## config.mk

```make
export PLATFORM = ihp-sg13g2
export DESIGN_NAME = multicycle_controller_flat
export DESIGN_NICKNAME = d
export VERILOG_FILES = /design/src/rtl/ctrl_pkg.sv /design/src/rtl/multicycle_controller_if.sv /design/src/rtl/ctrl_alu_decode.sv /design/src/rtl/multicycle_controller.sv /design/src/flat_wrapper.sv
export SDC_FILE = /design/constraint.sdc
export NUM_CORES = 1
export LEC_CHECK = 0
export ABC_AREA = 1
export BUFFER_PORTS_ARGS = -buffer_cell sg13g2_buf_2
export CORE_AREA = 18 18 81 84
export DETAILED_ROUTE_END_ITERATION = 10
export DIE_AREA = 0 0 99 102
export HOLD_SLACK_MARGIN = 0.02
export PLACE_DENSITY = 0.83
export SLEW_MARGIN = 5
export SYNTH_ARGS = -nofsm -noshare
export SYNTH_HDL_FRONTEND = slang
export SYNTH_HIERARCHICAL = 1
export SYNTH_SLANG_ARGS = --single-unit
```

## constraint.sdc

```tcl
create_clock -name i_clk -period 1.5 [get_ports i_clk]
set_input_delay 0.375 -clock i_clk [delete_from_list [all_inputs] [get_ports i_clk]]
set_output_delay 0.375 -clock i_clk [all_outputs]
set_load 0.02 [all_outputs]
```

## src/rtl/ctrl_pkg.sv

```systemverilog
// ctrl_pkg: shared definitions for the multi-cycle control unit.
//   - ctrl_state_e : controller state encoding (also exported on ctrl_state)
//   - OP_*         : instruction opcodes (4-bit base encoding)
//   - ALU_*        : ALU function select encodings
//   - PC_SRC_*     : PC source mux select encodings
package ctrl_pkg;

  typedef enum logic [2:0] {
    StIdle   = 3'd0,
    StFetch  = 3'd1,
    StDecode = 3'd2,
    StExec   = 3'd3,
    StMem    = 3'd4,
    StWb     = 3'd5,
    StHalt   = 3'd6
  } ctrl_state_e;

  localparam logic [3:0] OP_LI    = 4'b0001;
  localparam logic [3:0] OP_ADD   = 4'b0010;
  localparam logic [3:0] OP_SUB   = 4'b0100;
  localparam logic [3:0] OP_OR    = 4'b0101;
  localparam logic [3:0] OP_SLT   = 4'b0110;
  localparam logic [3:0] OP_MOV   = 4'b0111;
  localparam logic [3:0] OP_LOAD  = 4'b1000;
  localparam logic [3:0] OP_STORE = 4'b1001;
  localparam logic [3:0] OP_BEQ   = 4'b1010;
  localparam logic [3:0] OP_AND   = 4'b1011;
  localparam logic [3:0] OP_XOR   = 4'b1100;
  localparam logic [3:0] OP_NOR   = 4'b1101;
  localparam logic [3:0] OP_JMP   = 4'b1110;
  localparam logic [3:0] OP_HALT  = 4'b1111;

  localparam logic [2:0] ALU_AND  = 3'd0;
  localparam logic [2:0] ALU_PASS = 3'd1;
  localparam logic [2:0] ALU_ADD  = 3'd2;
  localparam logic [2:0] ALU_OR   = 3'd3;
  localparam logic [2:0] ALU_XOR  = 3'd4;
  localparam logic [2:0] ALU_SLT  = 3'd5;
  localparam logic [2:0] ALU_SUB  = 3'd6;
  localparam logic [2:0] ALU_NOR  = 3'd7;

  localparam logic [1:0] PC_SRC_INC    = 2'd0;
  localparam logic [1:0] PC_SRC_BRANCH = 2'd1;
  localparam logic [1:0] PC_SRC_JUMP   = 2'd2;

endpackage

```

## src/rtl/multicycle_controller_if.sv

```systemverilog
// multicycle_controller_if: controller <-> datapath/memory signal bundle.
//   master (controller): inputs op_code, zero, mem_ready, stall;
//                        outputs mem_req, mem_we, ir_write, pc_write, pc_src, reg_write,
//                        wb_sel, alu_op, ctrl_state, halted, retired, perf_cycles, perf_instrs
//   slave  (environment): the mirror image.
interface multicycle_controller_if #(
  parameter int unsigned OPCODE_W = 4,
  parameter int unsigned ALUOP_W  = 3,
  parameter int unsigned CNT_W    = 32
) ();
  logic [OPCODE_W-1:0] op_code;
  logic                zero;
  logic                mem_ready;
  logic                stall;
  logic                mem_req;
  logic                mem_we;
  logic                ir_write;
  logic                pc_write;
  logic [1:0]          pc_src;
  logic                reg_write;
  logic                wb_sel;
  logic [ALUOP_W-1:0]  alu_op;
  logic [2:0]          ctrl_state;
  logic                halted;
  logic                retired;
  logic [CNT_W-1:0]    perf_cycles;
  logic [CNT_W-1:0]    perf_instrs;

  modport master (
    input  op_code, zero, mem_ready, stall,
    output mem_req, mem_we, ir_write, pc_write, pc_src, reg_write, wb_sel, alu_op,
           ctrl_state, halted, retired, perf_cycles, perf_instrs
  );

  modport slave (
    output op_code, zero, mem_ready, stall,
    input  mem_req, mem_we, ir_write, pc_write, pc_src, reg_write, wb_sel, alu_op,
           ctrl_state, halted, retired, perf_cycles, perf_instrs
  );
endinterface

```

## src/rtl/ctrl_alu_decode.sv

```systemverilog
// ctrl_alu_decode: pure combinational opcode -> ALU function map.
//   i_op_code : latched opcode
//   o_alu_op  : ALU function select (pass-through for unlisted opcodes)
module ctrl_alu_decode
  import ctrl_pkg::*;
#(
  parameter int unsigned OPCODE_W = 4,
  parameter int unsigned ALUOP_W  = 3
) (
  input  logic [OPCODE_W-1:0] i_op_code,
  output logic [ALUOP_W-1:0]  o_alu_op
);
  always_comb begin
    o_alu_op = ALUOP_W'(ALU_PASS);
    case (i_op_code)
      OPCODE_W'(OP_ADD): o_alu_op = ALUOP_W'(ALU_ADD);
      OPCODE_W'(OP_SUB): o_alu_op = ALUOP_W'(ALU_SUB);
      OPCODE_W'(OP_OR):  o_alu_op = ALUOP_W'(ALU_OR);
      OPCODE_W'(OP_SLT): o_alu_op = ALUOP_W'(ALU_SLT);
      OPCODE_W'(OP_AND): o_alu_op = ALUOP_W'(ALU_AND);
      OPCODE_W'(OP_XOR): o_alu_op = ALUOP_W'(ALU_XOR);
      OPCODE_W'(OP_NOR): o_alu_op = ALUOP_W'(ALU_NOR);
      default:           o_alu_op = ALUOP_W'(ALU_PASS);
    endcase
  end
endmodule

```

## src/rtl/multicycle_controller.sv

```systemverilog
// multicycle_controller: FETCH/DECODE/EXEC/MEM/WB sequencer for a multi-cycle datapath.
//   i_clk   : clock, rising edge
//   i_rst_n : asynchronous active-low reset
//   bus     : multicycle_controller_if.master (opcode/flags/handshake in, enables out)
// Optional: define CTRL_PERF_CNT_EN to build the cycle / retired-instruction counters;
// otherwise perf_cycles and perf_instrs are tied to 0.
module multicycle_controller
  import ctrl_pkg::*;
#(
  parameter int unsigned OPCODE_W = 4,
  parameter int unsigned ALUOP_W  = 3,
  parameter int unsigned CNT_W    = 32
) (
  input  logic                     i_clk,
  input  logic                     i_rst_n,
  multicycle_controller_if.master  bus
);
  ctrl_state_e         r_state, w_state_nxt;
  logic [OPCODE_W-1:0] r_op_reg, w_op_reg_nxt;
  logic [ALUOP_W-1:0]  w_alu_op;
  logic                w_adv, w_retired, w_op_illegal;
  logic                w_is_load, w_is_store;

  // Opcodes wider than the 4-bit base encoding are illegal.
  if (OPCODE_W > 4) begin : g_wide_op
    assign w_op_illegal = |bus.op_code[OPCODE_W-1:4];
  end else begin : g_base_op
    assign w_op_illegal = 1'b0;
  end

  assign w_is_load  = (r_op_reg == OPCODE_W'(OP_LOAD));
  assign w_is_store = (r_op_reg == OPCODE_W'(OP_STORE));

  ctrl_alu_decode #(
    .OPCODE_W (OPCODE_W),
    .ALUOP_W  (ALUOP_W)
  ) u_alu_decode (
    .i_op_code (r_op_reg),
    .o_alu_op  (w_alu_op)
  );

  always_ff @(posedge i_clk or negedge i_rst_n) begin
    if (!i_rst_n) begin
      r_state  <= StIdle;
      r_op_reg <= '0;
    end else begin
      r_state  <= w_state_nxt;
      r_op_reg <= w_op_reg_nxt;
    end
  end

  always_comb begin
    w_state_nxt    = r_state;
    w_op_reg_nxt   = r_op_reg;
    w_retired      = 1'b0;
    bus.mem_req    = 1'b0;
    bus.mem_we     = 1'b0;
    bus.ir_write   = 1'b0;
    bus.pc_write   = 1'b0;
    bus.pc_src     = PC_SRC_INC;
    bus.reg_write  = 1'b0;
    bus.wb_sel     = 1'b0;
    bus.alu_op     = '0;
    bus.halted     = 1'b0;
    // A memory state only advances once the access completes; stall holds everything.
    w_adv = !bus.stall && ((r_state == StFetch || r_state == StMem) ? bus.mem_ready : 1'b1);

    case (r_state)
      StIdle: begin
        if (w_adv) w_state_nxt = StFetch;
      end
      StFetch: begin
        bus.mem_req = 1'b1;
        if (w_adv) begin
          bus.ir_write = 1'b1;
          bus.pc_write = 1'b1;
          w_state_nxt  = StDecode;
        end
      end
      StDecode: begin
        if (w_adv) begin
          w_op_reg_nxt = bus.op_code;
          if (bus.op_code == OPCODE_W'(OP_HALT)) begin
            w_state_nxt = StHalt;
          end else if (w_op_illegal) begin
            w_retired   = 1'b1;
            w_state_nxt = StFetch;
          end else begin
            w_state_nxt = StExec;
          end
        end
      end
      StExec: begin
        bus.alu_op = w_alu_op;
        if (w_is_load || w_is_store) begin
          if (w_adv) w_state_nxt = StMem;
        end else if (r_op_reg == OPCODE_W'(OP_BEQ)) begin
          bus.pc_src = PC_SRC_BRANCH;
          if (w_adv) begin
            bus.pc_write = bus.zero;
            w_retired    = 1'b1;
            w_state_nxt  = StFetch;
          end
        end else if (r_op_reg == OPCODE_W'(OP_JMP)) begin
          bus.pc_src = PC_SRC_JUMP;
          if (w_adv) begin
            bus.pc_write = 1'b1;
            w_retired    = 1'b1;
            w_state_nxt  = StFetch;
          end
        end else begin
          if (w_adv) w_state_nxt = StWb;
        end
      end
      StMem: begin
        bus.mem_req = 1'b1;
        bus.mem_we  = w_is_store;
        if (w_adv) begin
          if (w_is_store) begin
            w_retired   = 1'b1;
            w_state_nxt = StFetch;
          end else begin
            w_state_nxt = StWb;
          end
        end
      end
      StWb: begin
        bus.wb_sel = w_is_load;
        if (w_adv) begin
          bus.reg_write = 1'b1;
          w_retired     = 1'b1;
          w_state_nxt   = StFetch;
        end
      end
      StHalt: begin
        bus.halted = 1'b1;
      end
      default: begin
        w_state_nxt = StIdle;
      end
    endcase
  end

  assign bus.ctrl_state = r_state;
  assign bus.retired    = w_retired;

`ifdef CTRL_PERF_CNT_EN
  logic [CNT_W-1:0] r_perf_cycles, r_perf_instrs;

  always_ff @(posedge i_clk or negedge i_rst_n) begin
    if (!i_rst_n) begin
      r_perf_cycles <= '0;
      r_perf_instrs <= '0;
    end else begin
      if (r_state != StIdle && r_state != StHalt) r_perf_cycles <= r_perf_cycles + CNT_W'(1);
      if (w_retired) r_perf_instrs <= r_perf_instrs + CNT_W'(1);
    end
  end

  assign bus.perf_cycles = r_perf_cycles;
  assign bus.perf_instrs = r_perf_instrs;
`else
  assign bus.perf_cycles = '0;
  assign bus.perf_instrs = '0;
`endif

endmodule

```

## src/flat_wrapper.sv

```systemverilog
// flat-port wrapper written by rule: the top's interface ports become plain ports
module multicycle_controller_flat import ctrl_pkg::*;
#(
  parameter int unsigned OPCODE_W = 4,
  parameter int unsigned ALUOP_W  = 3,
  parameter int unsigned CNT_W    = 32
)
  (i_clk, i_rst_n, bus_op_code, bus_zero, bus_mem_ready, bus_stall, bus_mem_req, bus_mem_we, bus_ir_write, bus_pc_write, bus_pc_src, bus_reg_write, bus_wb_sel, bus_alu_op, bus_ctrl_state, bus_halted, bus_retired, bus_perf_cycles, bus_perf_instrs);
  multicycle_controller_if #(.OPCODE_W(OPCODE_W), .ALUOP_W(ALUOP_W), .CNT_W(CNT_W)) bus_i ();
  input  logic i_clk;
  input  logic i_rst_n;
  input wire logic [$bits(bus_i.op_code)-1:0] bus_op_code;
  input wire logic [$bits(bus_i.zero)-1:0] bus_zero;
  input wire logic [$bits(bus_i.mem_ready)-1:0] bus_mem_ready;
  input wire logic [$bits(bus_i.stall)-1:0] bus_stall;
  output wire logic [$bits(bus_i.mem_req)-1:0] bus_mem_req;
  output wire logic [$bits(bus_i.mem_we)-1:0] bus_mem_we;
  output wire logic [$bits(bus_i.ir_write)-1:0] bus_ir_write;
  output wire logic [$bits(bus_i.pc_write)-1:0] bus_pc_write;
  output wire logic [$bits(bus_i.pc_src)-1:0] bus_pc_src;
  output wire logic [$bits(bus_i.reg_write)-1:0] bus_reg_write;
  output wire logic [$bits(bus_i.wb_sel)-1:0] bus_wb_sel;
  output wire logic [$bits(bus_i.alu_op)-1:0] bus_alu_op;
  output wire logic [$bits(bus_i.ctrl_state)-1:0] bus_ctrl_state;
  output wire logic [$bits(bus_i.halted)-1:0] bus_halted;
  output wire logic [$bits(bus_i.retired)-1:0] bus_retired;
  output wire logic [$bits(bus_i.perf_cycles)-1:0] bus_perf_cycles;
  output wire logic [$bits(bus_i.perf_instrs)-1:0] bus_perf_instrs;
  assign bus_i.op_code = bus_op_code;
  assign bus_i.zero = bus_zero;
  assign bus_i.mem_ready = bus_mem_ready;
  assign bus_i.stall = bus_stall;
  assign bus_mem_req = bus_i.mem_req;
  assign bus_mem_we = bus_i.mem_we;
  assign bus_ir_write = bus_i.ir_write;
  assign bus_pc_write = bus_i.pc_write;
  assign bus_pc_src = bus_i.pc_src;
  assign bus_reg_write = bus_i.reg_write;
  assign bus_wb_sel = bus_i.wb_sel;
  assign bus_alu_op = bus_i.alu_op;
  assign bus_ctrl_state = bus_i.ctrl_state;
  assign bus_halted = bus_i.halted;
  assign bus_retired = bus_i.retired;
  assign bus_perf_cycles = bus_i.perf_cycles;
  assign bus_perf_instrs = bus_i.perf_instrs;
  multicycle_controller #(.OPCODE_W(OPCODE_W), .ALUOP_W(ALUOP_W), .CNT_W(CNT_W)) u_core (.i_clk(i_clk), .i_rst_n(i_rst_n), .bus(bus_i));
endmodule
```

==> run summary, run 1 <==
GRT
----------------------------------------------------------------------------------
Vias in the first global route                                                 851
Maximum number of pins on one net before global-route repair                     9
GR peak layer                                                               Metal2
Global routing usage on Metal3                                               7.84%
Residual overflow from global routing                                            0
Initial antenna violation count                                                  0
Combined global-route utilization of all metal layers                        5.32%
Wire length of the first global-routing pass                               5910 µm
Global Route Metal2 Usage                                                    14.1%
Metal4 demand-to-capacity share in global routing                               0%

SYNTH
----------------------------------------------------------------------------------
Leading post-synthesis cells by cell area                             sg13g2_buf_1 (28%), sg13g2_dfrbpq_1 (21%), sg13g2_nand2_1 (14%)
#FFs+latches synth                                                               7
Cell count after synthesis                                                     176
Prevailing post-synth register cell                                   sg13g2_dfrbpq_1
Unique masters post-synth                                                       15
Mapped Avg Cell Area                                                      9.32 µm²
Sequential area share after synthesis                                        20.9%
Library cell with the highest instance count after synthesis          sg13g2_buf_1
Share of the synthesized area in the top cell type                           28.3%
Count of warnings emitted by yosys                                               5
Library cell occupying the most area in the post-synthesis netlist    sg13g2_buf_1
Area of the mapped netlist                                                1640 µm²
Leading post-synthesis cells by instance count                        sg13g2_buf_1 (64), sg13g2_nand2_1 (32), sg13g2_inv_1 (16), sg13g2_nor2_1 (15), sg13g2_nand2_2 (10)

DRT
----------------------------------------------------------------------------------
Sum of routed wire length over all layers                                  3870 µm
Antenna Violating Nets Remaining                                                 0
Post-detailed-route via-to-cell ratio                                         3.89
Violation count after the first detailed-route iteration                        49
Metal3 wire len                                                            1730 µm
Routed length on Metal4                                                      15 µm
Via count                                                                      794
Metal2 routed wirelength after detailed routing                            2120 µm
Post-detailed-route wirelength per cell                                    19.0 µm
Number of detailed-routing iterations run before antenna repair                  4
Total DRC errors in the routed layout                                            0

RUN STATUS
----------------------------------------------------------------------------------
Result of the run                                                     complete, no violations

CRITICAL PATH
----------------------------------------------------------------------------------
Critical path capture point type                                        output pin
CP Class                                                              flop to output pin
Arrival @ worst endpoint                                                   1.00 ns
Req. time, crit path                                                       1.12 ns
Buffering stage count on the worst path with inverters included                  3
Cell at the slowest stage of the critical path                        sg13g2_dfrbpq_1
Reg-to-reg setup timing slack                                              0.44 ns
Cell mode on critical path                                            sg13g2_nor2_2
Top delay family on crit path                                         simple AND/OR/NAND/NOR gates
Element type at the critical path start                                       flop
Worst stage delay on the critical path                                     0.23 ns
Cell-by-cell listing of the critical path                             inv_4 > nand2_1 > nor2_2 > inv_2 > nor2_2 > o21ai_1 > a21oi_1 > buf_2
Biggest fanout along the worst timing path                                       5

STA
----------------------------------------------------------------------------------
Worst clock skew                                                       0.000903 ns
Worst hold margin                                                         0.347 ns
Fmax                                                                     0.726 GHz
Post-route fraction of the period consumed by the critical path              91.9%
Number of max-fanout violations in the final report                              0
Worst-margin pin slew                                                     0.177 ns
Post-layout minimum cycle time                                             1.38 ns
Setup repair after global routing missed its margin                             no
Aggregate negative setup slack                                                0 ns
Number of pins exceeding their max-slew limit in the final report                0
Slew margin rel.                                                             92.9%
Total count of hold-check failures in the final report                           0
Final setup violation count                                                      0

CELLS AND AREA
----------------------------------------------------------------------------------
Finished Cell Area                                                        1920 µm²
Filler cell count in the final layout                                          289
Number of nets in the layout                                                   214
Number of antenna diodes                                                         0
Area Growth Syn to Fin                                                       16.9%
Share of final-layout standard cells stronger than drive strength 1          23.5%
Number of flip-flops under the largest register name                             4

CTS
----------------------------------------------------------------------------------
Post-CTS setup buffers                                                           0
Total CTS buffers                                                                3
CTS tree                                                                      done
Clock latency reported for the late side of the worst-skew pair            0.15 ns
Clk slew on worst S/H paths                                                0.04 ns
Clock root buffer                                                     sg13g2_buf_2
Number of buffers on the longest clock path                                      2
Total number of H-tree levels                                                    1
Clock sink total                                                                 7

FLOORPLANNING
----------------------------------------------------------------------------------
Die height                                                                  102 µm
Starting density of the core                                                 40.9%
Die outline area                                                        10,100 µm²
Die outline width                                                            99 µm
I/O pin total                                                                   89
Tap cell count                                                                   0
Standard-cell rows                                                              17
Core area                                                                 4010 µm²

PLACED DESIGN
----------------------------------------------------------------------------------
Detailed-placement wirelength estimate                                     3440 µm
Count of input and output buffers                                               24
Cell area after placement                                                 1860 µm²
Global placer's final weighted congestion                                    0.577

POWER AND IR DROP
----------------------------------------------------------------------------------
Pwr dens                                                                622 nW/µm²
Leakage                                                                     129 nW
VDD IR-drop max                                                            6920 µV

WORST HOLD PATH
----------------------------------------------------------------------------------
HP Class                                                              flop to flop

RUN
----------------------------------------------------------------------------------
Number of max-cap violations                                                     0

-- worst min-delay path: stages (launching register included) --
cell and delay [ns]:
sg13g2_dfrbpq_2 0.21, sg13g2_nand2_1 0.05, sg13g2_nand2_1 0.05
-- path summary, 6_finish.rpt --
kind                                                           start                              endpoint  cells past startpoint
worst min-delay path            u_core/bus.ctrl_state[1]$_DFFE_PN0P_  u_core/bus.ctrl_state[1]$_DFFE_PN0P_                      2
worst max-delay path            u_core/bus.ctrl_state[2]$_DFFE_PN0P_                          bus_pc_write                      8
min in group asynchronous                                    i_rst_n        u_core/r_op_reg[3]$_DFFE_PN0P_                      1
max in group asynchronous                                    i_rst_n        u_core/r_op_reg[0]$_DFFE_PN0P_                      1
worst max register to register        u_core/r_op_reg[1]$_DFFE_PN0P_  u_core/bus.ctrl_state[0]$_DFFE_PN0P_                      7
worst min register to register  u_core/bus.ctrl_state[1]$_DFFE_PN0P_  u_core/bus.ctrl_state[1]$_DFFE_PN0P_                      2
-- cells by family after synthesis --
family,after synthesis,share of synthesized area [%]
buffers and inverters,83,35.4
and+or+nand+nor,76,37.9
AOI/OAI and AO/OA,9,5.31
DFF,7,20.9
other,1,0.442
-- cell type report --
class	count	area, µm²	share of cell area (%)
clock inverters	1	5.44	0.284
tie cells	64	464	24.2
flip-flops and latches	7	347	18.1
multi-input cells	85	731	38.1
repair buffers	25	225	11.7
clock buffers	3	27.2	1.42
inverters	19	118	6.15
-- layout by cell type, fill, tap and decap left out --
| master | instances |
|---|---|
| sg13g2_a21oi_1 | 3 |
| sg13g2_a21oi_2 | 1 |
| sg13g2_buf_1 | 1 |
| sg13g2_buf_2 | 27 |
| sg13g2_dfrbpq_1 | 5 |
| sg13g2_dfrbpq_2 | 2 |
| sg13g2_inv_1 | 16 |
| sg13g2_inv_2 | 2 |
| sg13g2_inv_4 | 2 |
| sg13g2_nand2_1 | 32 |
| sg13g2_nand2_2 | 10 |
| sg13g2_nand3_1 | 4 |
| sg13g2_nor2_1 | 13 |
| sg13g2_nor2_2 | 2 |
| sg13g2_nor2b_1 | 8 |
| sg13g2_nor3_1 | 5 |
| sg13g2_nor3_2 | 2 |
| sg13g2_o21ai_1 | 5 |
| sg13g2_tielo | 64 |
-- where the power goes --
part,internal [mW],switching (mW)
Sequential,0.375,0.0867
Clock,0.0413,0.0383
Combinational,0.237,0.414
Total,0.654,0.539
-- timing repair --
item                                    4_1_cts  5_1_grt
endpoints found under the setup margin        0        5
gates resized for setup                       0        7
endpoints found under the hold margin         0        0
hold buffers                                  0        0
-- layer usage --
metal,up-vias,part of all wire [%]
Metal3,4,45
Metal2,324,55
Metal4,0,0.39
Metal5,-,0
Metal1,466,-
-- per-stage QoR --
stage	setup slack [ns]	power [mW]	utilization (%)	cells
final	0.122	1.19	47.8	204
after global routing	0.00560	1.30	47.8	204
after CTS	0.00562	1.17	47.1	204
after detailed placement	0.182	1.09	46.3	200
after global placement	0.191	1.08	46.3	200
after floorplan	0.126	0.956	-	239
Power figures use the tool's default switching activity.
==> run 2: changes to the inputs <==
Clock period 1.5 ns to 1.8 ns, I/O delays scaled along.
==> run summary, run 2 (synthesized netlist as in run 1, its figures left out) <==
RUN STATUS
----------------------------------------------------------------------------------
Result of the run                                                     complete, no violations

STA
----------------------------------------------------------------------------------
Worst clock skew                                                        0.00155 ns
Aggregate negative setup slack                                                0 ns
Post-route fraction of the period consumed by the critical path              87.4%
Post-layout minimum cycle time                                             1.57 ns
Total count of hold-check failures in the final report                           0
Number of max-fanout violations in the final report                              0
Worst-margin pin slew                                                     0.209 ns
Final setup violation count                                                      0
Setup repair after global routing missed its margin                             no
Fmax                                                                     0.635 GHz
Number of pins exceeding their max-slew limit in the final report                0
Slew margin rel.                                                             91.7%

CRITICAL PATH
----------------------------------------------------------------------------------
Arrival @ worst endpoint                                                   1.12 ns
CP Class                                                              flop to output pin
Worst stage delay on the critical path                                     0.25 ns
Cell at the slowest stage of the critical path                        sg13g2_dfrbpq_1
Cell mode on critical path                                            sg13g2_nor2_1
Critical path capture point type                                        output pin
Element type at the critical path start                                       flop
Req. time, crit path                                                       1.35 ns
Cell-by-cell listing of the critical path                             nand2_1 > nor2_1 > inv_1 > nor2_1 > o21ai_1 > a21oi_1 > buf_2
Biggest fanout along the worst timing path                                       7
Register-to-Register Path Depth                                                  8

GRT
----------------------------------------------------------------------------------
Combined global-route utilization of all metal layers                        5.27%
Vias in the first global route                                                 859
Maximum number of pins on one net before global-route repair                     9
Wire length of the first global-routing pass                               5820 µm
Residual overflow from global routing                                            0
Initial antenna violation count                                                  0

POWER AND IR DROP
----------------------------------------------------------------------------------
Internal Pwr Total                                                        0.535 mW
Net Sw Power                                                              0.437 mW
Leakage                                                                     130 nW
Final Power                                                               0.971 mW
Switching portion of total power                                             44.9%
Pwr dens                                                                516 nW/µm²
Clock share of power                                                          7.0%
Share of total power in sequential cells                                     39.0%
Combinational group share of total power                                     53.9%
VDD IR-drop max                                                          10,300 µV

FLOORPLANNING
----------------------------------------------------------------------------------
I/O pin total                                                                   89
Die height                                                                  102 µm
Core area                                                                 4010 µm²
Die outline area                                                        10,100 µm²
Standard-cell rows                                                              17
Tap cell count                                                                   0
Starting density of the core                                                 40.9%
Die outline width                                                            99 µm

DRT
----------------------------------------------------------------------------------
Violation count after the first detailed-route iteration                        42
Routed length on Metal4                                                       0 µm
Metal3 wire len                                                            1800 µm
Sum of routed wire length over all layers                                  3800 µm
Antenna Violating Nets Remaining                                                 0
Post-detailed-route wirelength per cell                                    18.7 µm
Metal2 routed wirelength after detailed routing                            2000 µm
Total DRC errors in the routed layout                                            0
Post-detailed-route via-to-cell ratio                                         4.02
Via count                                                                      817
Number of detailed-routing iterations run before antenna repair                  4

CELLS AND AREA
----------------------------------------------------------------------------------
Commonest cells after routing, fill and taps aside                    sg13g2_tielo (64), sg13g2_nand2_1 (32), sg13g2_buf_2 (27)
Number of nets in the layout                                                   213
Finished Cell Area                                                        1880 µm²
Area Growth Syn to Fin                                                       14.8%
Filler-free cell count of the finished design                                  203
Number of antenna diodes                                                         0
Share of final-layout standard cells stronger than drive strength 1          20.2%
Leading cell type in the layout, fill and taps excluded               sg13g2_tielo
Number of flip-flops under the largest register name                             4

RUN
----------------------------------------------------------------------------------
Number of max-cap violations                                                     0

CTS
----------------------------------------------------------------------------------
Number of buffers on the longest clock path                                      2
Total number of H-tree levels                                                    1
Hold buffer count at CTS                                                         0
Clock sink total                                                                 7
Total CTS buffers                                                                3
CTS tree                                                                      done
Clk slew on worst S/H paths                                                0.04 ns
Resized Gates After CTS                                                          0
Clock latency reported for the late side of the worst-skew pair            0.15 ns
Post-CTS setup buffers                                                           0
Clock root buffer                                                     sg13g2_buf_2

WORST HOLD PATH
----------------------------------------------------------------------------------
HP Class                                                              flop to flop
Number of cells on the worst hold path                                           2

PLACED DESIGN
----------------------------------------------------------------------------------
Cell count after placement                                                     199
Detailed-placement wirelength estimate                                     3420 µm
Cell area after placement                                                 1850 µm²
Global placer's final weighted congestion                                    0.576
Count of input and output buffers                                               24

==> run 2: cell count changes in the layout (fill, tap and decap cells not counted), sizes merged <==
cell,change
buf,-1
==> run 2: per-stage QoR <==
| step | worst slack [ns] | hold slack, ns | util [%] |
|---|---|---|---|
| floorplan | 0.351 | 0.320 | - |
| global placement | 0.458 | 0.351 | 46.2 |
| detailed placement | 0.409 | 0.354 | 46.2 |
| CTS | 0.235 | 0.366 | 47.0 |
| global route | 0.121 | 0.394 | 47.0 |
| finish | 0.226 | 0.369 | 47.0 |
==> run 2: final timing paths <==
| kind | startpoint | to | slack (ns) |
|---|---|---|---|
| min in group asynchronous | i_rst_n | u_core/bus.ctrl_state[1]$_DFFE_PN0P_ | 0.53 |
| worst min register to register | u_core/r_op_reg[3]$_DFFE_PN0P_ | u_core/r_op_reg[3]$_DFFE_PN0P_ | 0.37 |
| worst max-delay path | u_core/bus.ctrl_state[0]$_DFFE_PN0P_ | bus_pc_write | 0.23 |
| worst min-delay path | u_core/r_op_reg[3]$_DFFE_PN0P_ | u_core/r_op_reg[3]$_DFFE_PN0P_ | 0.37 |
| max in group asynchronous | i_rst_n | u_core/r_op_reg[2]$_DFFE_PN0P_ | 1.25 |
| worst max register to register | u_core/bus.ctrl_state[0]$_DFFE_PN0P_ | u_core/bus.ctrl_state[1]$_DFFE_PN0P_ | 0.77 |
==> run 2: area by class of cell <==
| type | count | area [µm²] |
|---|---|---|
| tie | 64 | 464 |
| inverter | 19 | 116 |
| clock buffer | 3 | 27.2 |
| fill | 290 | 2130 |
| multi-input combinational | 85 | 709 |
| timing repair buffer | 24 | 218 |
| clock inverter | 1 | 5.44 |
| sequential | 7 | 343 |
==> run 2: routing by layer <==
layer	global-route usage [%]	part of all wire, %	vias to the layer above
Metal1	-	-	464
Metal2	13.5	53	353
Metal3	8.06	47	0
Metal4	0	0	0
Metal5	0	0	-
==> run 2: worst max-delay path, delay by kind of cell (launching register included) <==
kind                   cells  cell delay, ns
AND/OR/NAND/NOR            3            0.34
AO/OA/AOI/OAI              2            0.17
flip-flops                 1            0.25
buffers and inverters      2            0.22
==> run 2: power groups by stage <==
stage / clock network, mW / registers (mW) / logic (mW)
3_5_place_dp: 0 / 0.382 / 0.521
5_1_grt: 0.0747 / 0.390 / 0.593
2_1_floorplan: 0 / 0.382 / 0.415
3_3_place_gp: 0 / 0.381 / 0.515
4_1_cts: 0.0685 / 0.380 / 0.524
6_report: 0.0680 / 0.379 / 0.524
==> run 3: changes to the inputs <==
Settings changed: ABC_AREA 1 to not set, PLACE_DENSITY 0.83 to 0.82.
==> run summary, run 3 <==
WORST HOLD PATH
----------------------------------------------------------------------------------
Launch instance of the worst min-delay path                           u_core/r_op_reg[0]$_DFFE_PN0P_
Number of cells on the worst hold path                                           1
HP Class                                                              flop to flop
Worst hold endpoint                                                   u_core/r_op_reg[0]$_DFFE_PN0P_

CRITICAL PATH
----------------------------------------------------------------------------------
Register-to-Register Path Depth                                                  6
Element type at the critical path start                                       flop
Reg2reg end                                                           u_core/bus.ctrl_state[0]$_DFFE_PN0P_
Critical path capture point type                                        output pin
Arrival @ worst endpoint                                                   1.14 ns
Biggest fanout along the worst timing path                                       8
Req. time, crit path                                                       1.35 ns
Worst flop-to-flop path startpoint                                    u_core/bus.ctrl_state[2]$_DFFE_PN0P_
Reg-to-reg setup timing slack                                              0.74 ns
CP Class                                                              flop to output pin

CELLS AND AREA
----------------------------------------------------------------------------------
Number of nets in the layout                                                   193
Area Growth Syn to Fin                                                       15.8%
Number of flip-flops under the largest register name                             4
Commonest cells after routing, fill and taps aside                    sg13g2_tielo (64), sg13g2_buf_2 (27), sg13g2_nor2_1 (10)
Leading cell type in the layout, fill and taps excluded               sg13g2_tielo
Filler-free cell count of the finished design                                  183
Share of final-layout standard cells stronger than drive strength 1          18.6%
Number of antenna diodes                                                         0
Filler cell count in the final layout                                          261

PLACED DESIGN
----------------------------------------------------------------------------------
Detailed-placement wirelength estimate                                     3510 µm
Count of input and output buffers                                               24
Cell count after placement                                                     179
Global placer's final weighted congestion                                    0.559

FLOORPLANNING
----------------------------------------------------------------------------------
Die outline area                                                        10,100 µm²
Die outline width                                                            99 µm
Standard-cell rows                                                              17
Starting density of the core                                                 40.3%
I/O pin total                                                                   89
Die height                                                                  102 µm
Core area                                                                 4010 µm²
Tap cell count                                                                   0

SYNTH
----------------------------------------------------------------------------------
Leading post-synthesis cells by instance count                        sg13g2_buf_1 (64), sg13g2_nor2_1 (10), sg13g2_nor3_1 (9), sg13g2_dfrbpq_1 (7), sg13g2_and2_1 (6)
Count of warnings emitted by yosys                                               5
#FFs+latches synth                                                               7
Share of the synthesized area in the top cell type                           28.8%
Prevailing post-synth register cell                                   sg13g2_dfrbpq_1
Cell count after synthesis                                                     153
Leading post-synthesis cells by cell area                             sg13g2_buf_1 (29%), sg13g2_dfrbpq_1 (21%), sg13g2_nor3_1 (5.1%)
Mapped Avg Cell Area                                                      10.6 µm²
Area of the mapped netlist                                                1610 µm²
Library cell with the highest instance count after synthesis          sg13g2_buf_1
Sequential area share after synthesis                                        21.2%
Unique masters post-synth                                                       29
Library cell occupying the most area in the post-synthesis netlist    sg13g2_buf_1

STA
----------------------------------------------------------------------------------
Post-route fraction of the period consumed by the critical path              88.1%
Aggregate negative setup slack                                                0 ns
Number of pins exceeding their max-slew limit in the final report                0
Post-layout minimum cycle time                                             1.59 ns
Fmax                                                                     0.630 GHz
Worst clock skew                                                        0.00412 ns
Final setup violation count                                                      0
Worst-margin pin slew                                                     0.205 ns
Total count of hold-check failures in the final report                           0
Setup repair after global routing missed its margin                             no
Slew margin rel.                                                             91.8%
Number of max-fanout violations in the final report                              0

CTS
----------------------------------------------------------------------------------
Number of buffers on the longest clock path                                      2
Resized Gates After CTS                                                          0
Clock root buffer                                                     sg13g2_buf_2
Total CTS buffers                                                                3
Hold buffer count at CTS                                                         0
Clock latency reported for the late side of the worst-skew pair            0.15 ns
Total number of H-tree levels                                                    1
Clk slew on worst S/H paths                                                0.05 ns
Clock sink total                                                                 7
CTS tree                                                                      done
Post-CTS setup buffers                                                           0

GRT
----------------------------------------------------------------------------------
Initial antenna violation count                                                  0
Wire length of the first global-routing pass                               5890 µm
Combined global-route utilization of all metal layers                        5.44%
Maximum number of pins on one net before global-route repair                     9
Vias in the first global route                                                 833
Residual overflow from global routing                                            0

RUN
----------------------------------------------------------------------------------
Number of max-cap violations                                                     0

RUN STATUS
----------------------------------------------------------------------------------
Result of the run                                                     complete, no violations

DRT
----------------------------------------------------------------------------------
Via count                                                                      791
Metal2 routed wirelength after detailed routing                            2340 µm
Violation count after the first detailed-route iteration                        53
Metal3 wire len                                                            1610 µm
Total DRC errors in the routed layout                                            0
Sum of routed wire length over all layers                                  4010 µm
Post-detailed-route wirelength per cell                                    21.9 µm
Number of detailed-routing iterations run before antenna repair                  4
Routed length on Metal4                                                      63 µm
Antenna Violating Nets Remaining                                                 0
Post-detailed-route via-to-cell ratio                                         4.32

POWER AND IR DROP
----------------------------------------------------------------------------------
Final Power                                                                1.02 mW
Pwr dens                                                                546 nW/µm²
Leakage                                                                     137 nW
VDD IR-drop max                                                            9170 µV

[run 3: critical path, cell delays in order, from the launching register on]
cell             delay [ns]
sg13g2_dfrbpq_1        0.29
sg13g2_inv_2           0.12
sg13g2_nor2_1          0.13
sg13g2_nand2_1         0.10
sg13g2_nor4_1          0.19
sg13g2_buf_2           0.15
[run 3: kinds of logic after synthesis]
family	after synthesis	synth area share [%]
AO/OA/AOI/OAI	13	7.98
buffers and inverters	70	31.8
AND/OR/NAND/NOR	57	33.1
other	1	0.449
XOR/XNOR	1	0.899
multiplexers	4	4.49
flip-flops	7	21.2
[run 3: layout make-up]
| class | count | area, µm² | area share, % |
|---|---|---|---|
| Clock inverter | 1 | 5.44 | 0.291 |
| Tie cell | 64 | 464 | 24.8 |
| Inverter | 4 | 25.4 | 1.36 |
| Clock buffer | 3 | 27.2 | 1.45 |
| Sequential cell | 7 | 343 | 18.3 |
| Timing Repair Buffer | 29 | 254 | 13.6 |
| Multi-Input combinational cell | 75 | 751 | 40.2 |
[run 3: where the power goes]
part | switching [mW] | internal, mW
Clock | 0.0357 | 0.0345
Sequential | 0.0726 | 0.313
Combinational | 0.330 | 0.235
[run 3: metrics by stage]
step	cell area (µm²)	utilization, %	setup WS (ns)	hold WS [ns]
6_report	1870	46.7	0.214	0.369
5_1_grt	1870	46.7	0.102	0.395
4_1_cts	1870	46.7	0.229	0.370
3_5_place_dp	1840	45.8	0.416	0.358
3_3_place_gp	1840	45.8	0.422	0.352
2_1_floorplan	2070	-	0.447	0.345
[run 3: how the worst max path moves through the flow]
stage / from / to / slack [ns] / cells past startpoint
after global placement: bus_mem_ready / bus_pc_write / 0.42 / 5
after global routing: u_core/bus.ctrl_state[0]$_DFFE_PN0P_ / bus_wb_sel / 0.10 / 5
after detailed placement: u_core/bus.ctrl_state[0]$_DFFE_PN0P_ / bus_wb_sel / 0.42 / 5
after CTS: u_core/bus.ctrl_state[0]$_DFFE_PN0P_ / bus_wb_sel / 0.23 / 5
after floorplan: u_core/bus.ctrl_state[0]$_DFFE_PN0P_ / bus_wb_sel / 0.45 / 4
final: u_core/bus.ctrl_state[0]$_DFFE_PN0P_ / bus_wb_sel / 0.21 / 5
[run 3: routing by layer]
layer / up-vias / share of wire, % / global-route usage (%)
Metal1: 434 / - / -
Metal2: 339 / 58 / 14.8
Metal3: 18 / 40 / 7.69
Metal4: 0 / 1.6 / 0
Metal5: - / 0 / 0
